<file path="config.mk">
export PLATFORM = ihp-sg13g2
export DESIGN_NAME = hr_encoder_pipe
export DESIGN_NICKNAME = d
export VERILOG_FILES = /design/src/rtl/hr_encoder_pipe.sv
export SDC_FILE = /design/constraint.sdc
export NUM_CORES = 1
export LEC_CHECK = 0
export BUFFER_PORTS_ARGS = -buffer_cell sg13g2_buf_1
export CORE_MARGIN = 18
export CORE_UTILIZATION = 44
export CTS_CLUSTER_DIAMETER = 30
export CTS_CLUSTER_SIZE = 5
export DETAILED_ROUTE_END_ITERATION = 7
export MAX_ROUTING_LAYER = Metal4
export PLACE_DENSITY_LB_ADDON = 0.12
export SLEW_MARGIN = 20
export SYNTH_ARGS = -nofsm -noshare
export SYNTH_HDL_FRONTEND = slang
export SYNTH_SLANG_ARGS = --single-unit
export TNS_END_PERCENT = 50
</file>
<file path="constraint.sdc">
create_clock -name clk -period 27.1 [get_ports clk]
set_input_delay 5.42 -clock clk [delete_from_list [all_inputs] [get_ports clk]]
set_output_delay 5.42 -clock clk [all_outputs]
set_load 0.1 [all_outputs]
</file>
<file path="src/rtl/hr_encoder_pipe.sv">
// rtl/hr_encoder_pipe.sv - pipelined block header/residual encoder with credit-controlled output FIFO
// Optional HR_STATS_EN adds saturating popped-block and packed-bit counters.
`timescale 1ns/1ps

module hr_encoder_pipe #(
  parameter  int NPIX       = 16,
  parameter  int PIX_W      = 8,
  parameter  int FIFO_DEPTH = 4,
  localparam int BITS_W     = $clog2(PIX_W + 1),
  localparam int LVL_W      = $clog2(FIFO_DEPTH + 1)
) (
  input  logic                    clk,
  input  logic                    rst,
  input  logic                    in_valid,
  output logic                    in_ready,
  input  logic [NPIX*PIX_W-1:0]   in_pixels,
  output logic                    out_valid,
  input  logic                    out_ready,
  output logic [PIX_W-1:0]        out_base,
  output logic [BITS_W-1:0]       out_bits,
  output logic [NPIX*PIX_W-1:0]   out_residuals,
  output logic [LVL_W-1:0]        fifo_level
`ifdef HR_STATS_EN
  ,
  output logic [31:0]             stat_blocks,
  output logic [31:0]             stat_bits
`endif
);

  localparam int PTR_W  = (FIFO_DEPTH > 1) ? $clog2(FIFO_DEPTH) : 1;
  localparam int DATA_W = NPIX * PIX_W;

  logic              s1_valid;
  logic              s2_valid;
  logic [DATA_W-1:0] s1_pix;
  logic [PIX_W-1:0]  s1_min;
  logic [PIX_W-1:0]  s1_max;
  logic [PIX_W-1:0]  s2_base;
  logic [BITS_W-1:0] s2_bits;
  logic [DATA_W-1:0] s2_res;

  logic [PIX_W-1:0]  in_min;
  logic [PIX_W-1:0]  in_max;
  logic [PIX_W-1:0]  diff;
  logic [BITS_W-1:0] bits_c;
  logic [DATA_W-1:0] res_c;

  logic [PIX_W-1:0]  mem_base [FIFO_DEPTH];
  logic [BITS_W-1:0] mem_bits [FIFO_DEPTH];
  logic [DATA_W-1:0] mem_res  [FIFO_DEPTH];
  logic [PTR_W-1:0]  wr_ptr;
  logic [PTR_W-1:0]  rd_ptr;
  logic [LVL_W-1:0]  count;

  logic              accept;
  logic              push;
  logic              pop;
  logic [LVL_W+1:0]  credit;

  function automatic logic [PTR_W-1:0] ptr_inc(input logic [PTR_W-1:0] p);
    if (p == PTR_W'(FIFO_DEPTH - 1)) return '0;
    return p + PTR_W'(1);
  endfunction

  // Every block in S1/S2 already holds a reserved FIFO slot, so the pipe never stalls.
  assign credit   = (LVL_W+2)'(count) + (LVL_W+2)'(s1_valid) + (LVL_W+2)'(s2_valid);
  assign in_ready = credit < (LVL_W+2)'(FIFO_DEPTH);
  assign accept   = in_valid & in_ready;
  assign push     = s2_valid;
  assign out_valid = (count != '0);
  assign pop      = out_valid & out_ready;
  assign fifo_level = count;

  always_comb begin
    in_min = in_pixels[PIX_W-1:0];
    in_max = in_pixels[PIX_W-1:0];
    for (int i = 1; i < NPIX; i++) begin
      if (in_pixels[i*PIX_W +: PIX_W] < in_min) in_min = in_pixels[i*PIX_W +: PIX_W];
      if (in_pixels[i*PIX_W +: PIX_W] > in_max) in_max = in_pixels[i*PIX_W +: PIX_W];
    end
  end

  // Residual width is the position of the highest set bit of the range, plus one.
  always_comb begin
    diff   = s1_max - s1_min;
    bits_c = '0;
    for (int b = 0; b < PIX_W; b++) begin
      if (diff[b]) bits_c = BITS_W'(b + 1);
    end
    res_c = '0;
    for (int i = 0; i < NPIX; i++) begin
      res_c[i*PIX_W +: PIX_W] = s1_pix[i*PIX_W +: PIX_W] - s1_min;
    end
  end

  always_ff @(posedge clk or posedge rst) begin
    if (rst) begin
      s1_valid <= 1'b0;
      s2_valid <= 1'b0;
      wr_ptr   <= '0;
      rd_ptr   <= '0;
      count    <= '0;
    end else begin
      s1_valid <= accept;
      s2_valid <= s1_valid;
      if (push) wr_ptr <= ptr_inc(wr_ptr);
      if (pop)  rd_ptr <= ptr_inc(rd_ptr);
      if (push && !pop)      count <= count + LVL_W'(1);
      else if (pop && !push) count <= count - LVL_W'(1);
    end
  end

  always_ff @(posedge clk) begin
    if (accept) begin
      s1_pix <= in_pixels;
      s1_min <= in_min;
      s1_max <= in_max;
    end
    if (s1_valid) begin
      s2_base <= s1_min;
      s2_bits <= bits_c;
      s2_res  <= res_c;
    end
    if (push) begin
      mem_base[wr_ptr] <= s2_base;
      mem_bits[wr_ptr] <= s2_bits;
      mem_res[wr_ptr]  <= s2_res;
    end
  end

  assign out_base      = mem_base[rd_ptr];
  assign out_bits      = mem_bits[rd_ptr];
  assign out_residuals = mem_res[rd_ptr];

`ifdef HR_STATS_EN
  logic [32:0] pack_size;
  logic [32:0] bits_sum;

  assign pack_size = 33'(PIX_W + BITS_W) + 33'(NPIX) * 33'(out_bits);
  assign bits_sum  = {1'b0, stat_bits} + pack_size;

  always_ff @(posedge clk or posedge rst) begin
    if (rst) begin
      stat_blocks <= '0;
      stat_bits   <= '0;
    end else if (pop) begin
      if (stat_blocks != 32'hFFFF_FFFF) stat_blocks <= stat_blocks + 32'd1;
      stat_bits <= bits_sum[32] ? 32'hFFFF_FFFF : bits_sum[31:0];
    end
  end
`endif

endmodule

</file>
==> results of run 1 <==
## critical path: cells and delay by family
family / cells / cell delay, ns
muxes: 6 / 1.29
AOI/OAI and AO/OA: 26 / 6.49
buffers and inverters: 16 / 3.06
and+or+nand+nor: 26 / 4.62
## synth_stat cells, types with 7 or more instances
master    instances  area, µm²
inv_2             8       58.1
nor2_1          431       3130
xnor2_1         215       3120
buf_2           103        934
dfrbpq_1        853      41800
buf_8            35        826
mux2_1          790      14300
o21ai_1         426       3860
nand3b_1         28        356
nand2_1         488       3540
and2_1           68        617
nand2b_1         61        553
nor3_1           94        853
buf_1           638       4630
xor2_1           77       1120
a221oi_1         97       1410
a21oi_1         348       3160
nor2b_1          31        281
and4_1           32        464
and3_1           26        330
inv_1           159        865
mux4_1          140       5330
nor4_1           33        359
nand4_1          80        871
a22oi_1          81        879
or2_1            44        399
buf_4            64        929
nand3_1          92        835
a21o_1           61        775
nor4_2            7        152
or4_1            30        435
or3_1            39        495
a21oi_2           7        102
## sequential cells by signal, indices dropped and copies added (netlist names)
register and cells:
fifo_level 3, mem_base 32, mem_bits 16, mem_res 512
push 1, rd_ptr 2, s1_max 8, s1_min 8
s1_pix 128, s1_valid 1, s2_base 8, s2_bits 4
s2_res 128, wr_ptr 2
## cell type report
| type | count | area (µm²) | share of cell area [%] |
|---|---|---|---|
| diodes | 1 | 5.44 | 0.00461 |
| clock buffers | 365 | 15900 | 13.5 |
| flip-flops and latches | 853 | 41800 | 35.4 |
| inverters | 167 | 924 | 0.781 |
| tie cells | 844 | 6130 | 5.18 |
| repair buffers | 653 | 4740 | 4.01 |
| multi-input cells | 3844 | 48000 | 40.6 |
| clock inverters | 105 | 655 | 0.554 |
## cells in the final DEF, fill, tap and decap left out, types with 28 or more instances in the layout
cell type and count:
inv_1 218, xor2_1 77, mux4_1 140, a21oi_1 348, or4_1 30, nor2b_1 31, and4_1 32, buf_8 28
nand3_1 92, or3_1 39, tiehi 844, nor3_1 94, buf_1 653, a22oi_1 81, a21o_1 61, o21ai_1 426
nand2b_1 61, inv_2 54, buf_16 337, a221oi_1 97, mux2_1 790, nand2_1 488, and2_1 68, dfrbpq_1 853
nand4_1 80, nor4_1 33, nor2_1 431, nand3b_1 28, xnor2_1 215, or2_1 44
## routing by layer
layer,track usage (%),wire [µm],vias to the layer above
Metal1,-,-,21800
Metal5,-,0,-
Metal3,19.8,110000,850
Metal4,0.236,5880,0
Metal2,23.4,104000,19000
## metrics by stage
stage | setup WS [ns] | util (%) | std cells | instance area (µm²) | hold slack [ns]
5_1_grt | 5.46 | 53.4 | 6832 | 118000 | 0.307
3_3_place_gp | 7.07 | 45.9 | 6361 | 102000 | 0.282
3_5_place_dp | 6.56 | 45.9 | 6361 | 102000 | 0.285
4_1_cts | 7.03 | 53.4 | 6831 | 118000 | 0.282
6_report | 6.52 | 53.4 | 6832 | 118000 | 0.293
2_1_floorplan | 10.78 | - | 6553 | 104000 | 0.191
## how the worst max path moves through the flow
| stage | from | end | slack (ns) | depth (start not counted) |
|---|---|---|---|---|
| finish | in_pixels[4] | s1_max[1]$_DFFE_PP_ | 6.52 | 74 |
| global route | in_pixels[4] | s1_max[1]$_DFFE_PP_ | 5.46 | 76 |
| CTS | in_pixels[4] | s1_max[1]$_DFFE_PP_ | 7.03 | 76 |
| detailed placement | in_pixels[4] | s1_max[1]$_DFFE_PP_ | 6.56 | 76 |
| global placement | in_pixels[4] | s1_max[1]$_DFFE_PP_ | 7.07 | 76 |
| floorplan | in_pixels[12] | s1_max[5]$_DFFE_PP_ | 10.78 | 99 |
## cell families after synthesis
logic type             after synthesis
AND/OR/NAND/NOR                   1599
AO/OA/AOI/OAI                     1020
buffers and inverters             1012
multiplexers                       933
flip-flops                         853
XOR/XNOR                           292
other                                1
==> impl_metrics.ini, run 1 <==
[outcome]
status = complete, but fails checks
violations = max-fanout violations

[flow_run]
maxCapViolCount = 0

[worst_hold_path]
min_path_type = flip-flop to flip-flop
worstHoldStart = s1_pix[103]$_DFFE_PP_
holdPathEnd = s1_pix[103]$_DFFE_PP_
hold-path-cell-count = 2

[critical_path]
reg2reg_setup_slack_ns = 24.02
cp_max_fo = 8
criticalPathCategory = primary input to flip-flop
reg2regPathDepth = 15
cp_slowest_cell = a221oi_1
startpoint_type = primary input
max_stage_delay_ns = 0.53
cpMostUsedCell = buf_1
worstPathArrival_ns = 20.87
endpoint_kind = flip-flop
r2r_start = push$_DFF_PP0_
r2r_end = s1_pix[120]$_DFFE_PP_
critical_path_required_ns = 27.39

[clock_tree]
cts_tree = done
path_clk_slew_ns = 0.02
cts-root-buf = buf_16
clockBufferDepth = 4
cts_buffers = 313
cts_resized = 0
post-cts-setup-buffers = 0
insertion_delay_ns = 0.43
cts_max_level = 6
clock_sinks = 853
cts_hold_buf = 0

[global_route]
antenna_found_initial = 1
grt_overflow = 0
grt_pass1_wl_mm = 327
grt_start_max_net_pins = 17
grt_pass1_vias = 43900
grt_usage_pct = 14.9

[place]
gp_congestion = 0.630
dp_hpwl_mm = 175
port_buffers = 276

[synthesis]
synthSimpleGateAreaFrac_pct = 14.1
synth_xor_area_share_pct = 4.31
yosysUniqueCellTypes = 42
synth.avg_cell_area_um2 = 17.2
dominantRegCellSynth = dfrbpq_1
synth_compound_area_share_pct = 10.4
ys_seq_area_share_pct = 42.5
synth_area_um2 = 98300
yosys-mux-area-fraction_pct = 20.1
synth_comb_area_leader = multiplexers
syn_inst = 5710
synth-warning-count = 1
ys_ff_latch = 853

[die]
die_x_um = 509
core-area_um2 = 221000
io-pin-count = 277
taps = 0
die_height_um = 509
start_util_pct = 44.4
die-area_um2 = 259000
rows = 124

[sta]
tns_ns = 0
period_share_pct = 75.9
skew_ns = 0.0184
slew-limit-headroom_pct = 67.7
finalSetupViolCount = 0
fmax_mhz = 48.6
rsz0062_at_grt = false
hold_viol = 0
slew_violations = 0
drv_fanout = 1
max_slew.worst_pin.slew_ns = 0.810
period_minus_slack_ns = 20.58

[routing]
firstDrtPassIters = 5
drt-initial-drc-count = 2060
drc = 0
viasPerCell = 6.09
final_antenna_net_count = 0
wl_per_cell_um = 32.2
wirelength_mm = 220
vias = 41600

[final_layout]
fin_nets = 6808
fillers = 12000
area_growth_pct = 20.3
drive_gt1_share_pct = 6.60
Power of run 1 is not shown: default switching activity piles up to over one toggle a cycle in this logic, so the estimate is an artifact.
==> inputs of run 2 (changes only) <==
--- a/config.mk
+++ b/config.mk
@@ -5,6 +5,7 @@
 export SDC_FILE = /design/constraint.sdc
 export NUM_CORES = 1
 export LEC_CHECK = 0
+export ABC_AREA = 1
 export BUFFER_PORTS_ARGS = -buffer_cell sg13g2_buf_1
 export CORE_MARGIN = 18
 export CORE_UTILIZATION = 44
==> constraint.sdc (replaced) <==
create_clock -name clk -period 21 [get_ports clk]
set_input_delay 4.2 -clock clk [delete_from_list [all_inputs] [get_ports clk]]
set_output_delay 4.2 -clock clk [all_outputs]
set_load 0.1 [all_outputs]
==> run 2 against run 1 <==
- the run still ends with max-fanout violations unresolved
- die area is 10% lower
- non-clock buffer count is 86 higher
- global-route usage is 0.18 points lower
- synthesized cell count is 5.1% higher
- first-iteration DRC count is 7.0% lower
- cell count is 12% higher
- wire length is 12% lower
- clock skew is 0.0057 ns lower
- worst hold slack worse by 0.010 ns
- clock-buffer cell count is 4 lower
- core utilization is 2.8 points higher
- critical path depth is 60 higher
- critical endpoint is now s1_max[6]$_DFFE_PP_
- highest routed layer unchanged
==> impl_metrics.ini, run 2 <==
[clock_tree]
cts_tree = done
post-cts-setup-buffers = 0
clockBufferDepth = 4
cts_resized = 0
cts_buffers = 333
cts_hold_buf = 0
path_clk_slew_ns = 0.02
cts-root-buf = buf_16
cts_max_level = 6
insertion_delay_ns = 0.42
clock_sinks = 853

[routing]
wl_metal2_mm = 91.1
wl_per_cell_um = 25.5
vias = 41700
drt-initial-drc-count = 1916
drc = 0
firstDrtPassIters = 5
final_antenna_net_count = 0
dr_wl_metal3_mm = 99.8
viasPerCell = 5.45
wirelength_mm = 195
wl_metal4_mm = 3.64
highest_layer = Metal4

[die]
core-area_um2 = 197000
start_util_pct = 44.3
die_height_um = 481
taps = 0
die-area_um2 = 232000
io-pin-count = 277
rows = 117
die_x_um = 481

[sta]
period_minus_slack_ns = 18.07
drv_fanout = 1
tns_ns = 0
finalSetupViolCount = 0
fmax_mhz = 55.3
slew_violations = 0
skew_ns = 0.0127
rsz0062_at_grt = false
slew-limit-headroom_pct = 79.2
hold_viol = 0
max_slew.worst_pin.slew_ns = 0.520
period_share_pct = 86.1

[final_layout]
regArea_um2 = 41800
fin_cells = 7643
largest-register = mem_res
reg.largest.list = mem_res x512, s1_pix x128, s2_res x128
drive_gt1_share_pct = 11.2
final_cell_mix = nand2_1 (1519), o21ai_1 (864), dfrbpq_1 (853)
mostFrequentLayoutCell = nand2_1
fillers = 11000
largest_reg_flops = 512
fin_nets = 7626
antenna_cells = 0
area_growth_pct = 26.7
multiInputGateArea_um2 = 37600

[critical_path]
max_stage_delay_ns = 0.35
criticalPathCategory = primary input to flip-flop
endpoint_kind = flip-flop
cpMostUsedCell = nand2_2
cp_max_fo = 8
startpoint_type = primary input
worstPathArrival_ns = 18.37
critical_path_required_ns = 21.30
reg2reg_setup_slack_ns = 18.45
cp_slowest_cell = nand4_1

[global_route]
grt_start_max_net_pins = 17
grt_usage_pct = 14.7
antenna_found_initial = 0
grt_pass1_wl_mm = 294
grt_overflow = 0
grt_pass1_vias = 43100

[synthesis]
yosysUniqueCellTypes = 37
ys_ff_latch = 853
ys_seq_area_share_pct = 47.9
synth_common_cells = nand2_1 (1519), o21ai_1 (864), dfrbpq_1 (853), a21oi_1 (491), inv_1 (366)
synth_area_um2 = 87200
synth_top_area_share_pct = 47.9
synth-warning-count = 1
synth_area_leader_cell = dfrbpq_1
syn_inst = 6001
synth.avg_cell_area_um2 = 14.5
dominantRegCellSynth = dfrbpq_1
post-synth-top-count-cell = nand2_1
synth_area_leaders = dfrbpq_1 (48%), nand2_1 (13%), o21ai_1 (9.0%)

[place]
gp_congestion = 0.621
dp_hpwl_mm = 155
dp_cells = 7159
port_buffers = 276

[outcome]
violations = max-fanout violations
status = complete, but fails checks

[worst_hold_path]
min_path_type = flip-flop to flip-flop

[flow_run]
maxCapViolCount = 0
==> run 2: cell count changes in the layout (fill, tap and decap cells not counted), sizes merged, moves of 95 or more <==
| cell | delta |
|---|---|
| nand3 | +96 |
| o21ai | +438 |
| a22oi | +134 |
| inv | +344 |
| nand2 | +1274 |
| nor2 | -122 |
| mux2 | -791 |
| a221oi | -95 |
| mux4 | -140 |
| a21oi | +150 |
==> run 2: logic make-up after synthesis <==
logic type / Yosys count / share of synthesized area (%)
compound gates: 1590 / 17.1
xor+xnor: 234 / 3.89
buf+inv: 917 / 8.97
flops: 853 / 47.9
mux: 2 / 0.0416
other cells: 1 / 0.00832
simple gates: 2404 / 22.1
==> run 2: through the flow <==
| stage | hold slack, ns | setup slack [ns] | cell area, µm² | util (%) |
|---|---|---|---|---|
| final | 0.283 | 2.93 | 111000 | 56.2 |
| after floorplan | 0.191 | 6.26 | 93300 | - |
| after global routing | 0.294 | 1.57 | 111000 | 56.2 |
| after detailed placement | 0.281 | 2.86 | 93900 | 47.7 |
| after CTS | 0.287 | 3.30 | 111000 | 56.2 |
| after global placement | 0.277 | 3.27 | 93900 | 47.7 |
==> run 2: final timing paths <==
path | start | to | depth (start not counted)
max in group asynchronous | rst | rd_ptr[0]$_DFFE_PP0P_ | 3
hold / removal | mem_res[2][90]$_DFFE_PP_ | mem_res[2][90]$_DFFE_PP_ | 2
setup / recovery | in_pixels[7] | s1_max[6]$_DFFE_PP_ | 134
setup reg to reg | s1_valid$_DFF_PP0_ | s1_pix[102]$_DFFE_PP_ | 12
hold reg to reg | mem_res[2][90]$_DFFE_PP_ | mem_res[2][90]$_DFFE_PP_ | 2
min in group asynchronous | rst | s1_valid$_DFF_PP0_ | 2
==> run 2: critical path: cells and delay by family <==
family,cells,cell delay [ns]
AND/OR/NAND/NOR,93,7.86
XOR/XNOR,1,0.12
buffers and inverters,19,2.62
AO/OA/AOI/OAI,21,3.48
==> run 2: cell type report <==
cell class,instances,share of cell area (%)
sequential,853,37.8
clock inverter,123,0.691
tie,844,5.54
clock buffer,361,14.3
timing repair buffer,739,4.85
inverter,493,2.77
multi-input combinational,4230,34.0
==> run 2: per-layer routing <==
| layer | GRT usage, % | vias up |
|---|---|---|
| Metal1 | - | 22600 |
| Metal2 | 22.5 | 18500 |
| Metal3 | 20.2 | 613 |
| Metal4 | 0.0393 | 0 |
| Metal5 | - | - |
Power of run 2 is left out for the same reason.
==> inputs of run 3 (changes only) <==
--- a/config.mk
+++ b/config.mk
@@ -8,7 +8,7 @@
 export ABC_AREA = 1
 export BUFFER_PORTS_ARGS = -buffer_cell sg13g2_buf_1
 export CORE_MARGIN = 18
-export CORE_UTILIZATION = 44
+export CORE_UTILIZATION = 35
 export CTS_CLUSTER_DIAMETER = 30
 export CTS_CLUSTER_SIZE = 5
 export DETAILED_ROUTE_END_ITERATION = 7
==> constraint.sdc (replaced) <==
create_clock -name clk -period 17.6 [get_ports clk]
set_input_delay 3.52 -clock clk [delete_from_list [all_inputs] [get_ports clk]]
set_output_delay 3.52 -clock clk [all_outputs]
set_load 0.1 [all_outputs]
==> run 3 against run 2 <==
- the flow still finishes with violations (max-fanout violations)
- clock-buffer cell count rose by 66
- via count rose by 0.17%
- clock skew rose by 0.0042 ns
- critical path type unchanged
- cell count rose by 1.4%
- register-to-register slack got worse by 3.3 ns
- sequential cell count did not move
- largest cell class unchanged
==> impl_metrics.ini, run 3 (synthesized netlist as in run 2, its figures left out) <==
[sta]
period_minus_slack_ns = 16.27
hold_viol = 0
fin_hold_ws_ns = 0.285
slew-limit-headroom_pct = 75.7
finalSetupViolCount = 0
fmax_mhz = 61.5
period_share_pct = 92.4
skew_ns = 0.0169
tns_ns = 0
rsz0062_at_grt = false
max_slew.worst_pin.slew_ns = 0.610
slew_violations = 0
drv_fanout = 1

[critical_path]
cp_top_family = simple AND/OR/NAND/NOR gates
max_stage_delay_ns = 0.21
startpoint_type = primary input
cp_slowest_cell = o21ai_1
critPathBufInv = 20
critical_path_required_ns = 17.91
criticalPathCategory = primary input to flip-flop
cp_max_fo = 8
worstPathArrival_ns = 16.57
cpMostUsedCell = nand2_2
endpoint_kind = flip-flop

[final_layout]
multiInputGateArea_um2 = 37600
final_cell_mix = nand2_1 (1518), o21ai_1 (864), dfrbpq_1 (853)
regArea_um2 = 41800
reg.largest.list = mem_res x512, s1_pix x128, s2_res x128
drive_gt1_share_pct = 12.2
antenna_cells = 0
fin_nets = 7672
fin_util_pct = 46.1
largest-register = mem_res
fillers = 15100
mostFrequentLayoutCell = nand2_1
area_growth_pct = 30.5
largest_reg_flops = 512

[die]
rows = 131
start_util_pct = 35.3
die_height_um = 535
die_x_um = 535
io-pin-count = 277
core-area_um2 = 247000
die-area_um2 = 286000
taps = 0

[place]
gp_congestion = 0.618
port_buffers = 276
dp_hpwl_mm = 165

[routing]
firstDrtPassIters = 5
wirelength_mm = 207
final_antenna_net_count = 0
wl_per_cell_um = 26.8
vias = 41800
drc = 0
drt-initial-drc-count = 1763
viasPerCell = 5.39

[global_route]
grt_overflow = 0
antenna_found_initial = 0
grt_pass1_vias = 44100
grt_start_max_net_pins = 17
grt_pass1_wl_mm = 310
grt_usage_pct = 12.7

[clock_tree]
clockBufferDepth = 4
cts_tree = done
path_clk_slew_ns = 0.02
cts_max_level = 6
cts_buffers = 355
clock_sinks = 853
cts-root-buf = buf_16
cts_hold_buf = 0
insertion_delay_ns = 0.44

[outcome]
violations = max-fanout violations
status = complete, but fails checks

[flow_run]
maxCapViolCount = 0

[worst_hold_path]
min_path_type = flip-flop to flip-flop
[run 3: final cells by class]
type,instances,area share (%)
Sequential cell,853,36.7
Multi-Input combinational cell,4230,33.0
Clock buffer,427,16.5
Tie cell,844,5.38
Timing Repair Buffer,763,4.90
Inverter,493,2.69
Clock inverter,137,0.757
[run 3: repair_timing]
item,4_1_cts,5_1_grt
endpoints found under the setup margin,0,14
gates resized for setup,0,7
setup buffers,0,17
[run 3: worst reg2reg max path, stage by stage (launching register included)]
cell and delay [ns]:
dfrbpq_1 0.24, nand3b_1 0.13, buf_1 0.22, buf_1 0.26, buf_1 0.21, buf_1 0.24
buf_1 0.27, buf_1 0.25, buf_1 0.21, buf_1 0.20, nand2_1 0.08, o21ai_1 0.05
[run 3: routing by layer]
metal   vias to the layer above  track usage (%)  wire length (µm)
Metal4                        0          0.00287              2320
Metal3                      430             18.0            110000
Metal5                        -                -                 0
Metal1                    22700                -                 -
Metal2                    18600             18.7             94700
[run 3: worst paths after layout]
path	startpoint	cells past startpoint	endpoint	slack [ns]
max	in_pixels[7]	150	s1_max[6]$_DFFE_PP_	1.33
min	mem_res[0][31]$_DFFE_PP_	2	mem_res[0][31]$_DFFE_PP_	0.28
max reg2reg	push$_DFF_PP0_	11	mem_res[2][110]$_DFFE_PP_	15.12
min reg2reg	mem_res[0][31]$_DFFE_PP_	2	mem_res[0][31]$_DFFE_PP_	0.28
max in group asynchronous	rst	3	s1_valid$_DFF_PP0_	13.95
min in group asynchronous	rst	2	fifo_level[2]$_DFFE_PP0P_	3.30
[run 3: stage by stage]
stage	worst slack [ns]	cells	instance area, µm²
after floorplan	3.54	6844	93300
after global placement	0.438	7166	94000
after detailed placement	0.353	7166	94000
after CTS	0.782	7730	114000
after global routing	0.0522	7747	114000
final	1.33	7747	114000
Power of run 3 is left out for the same reason.
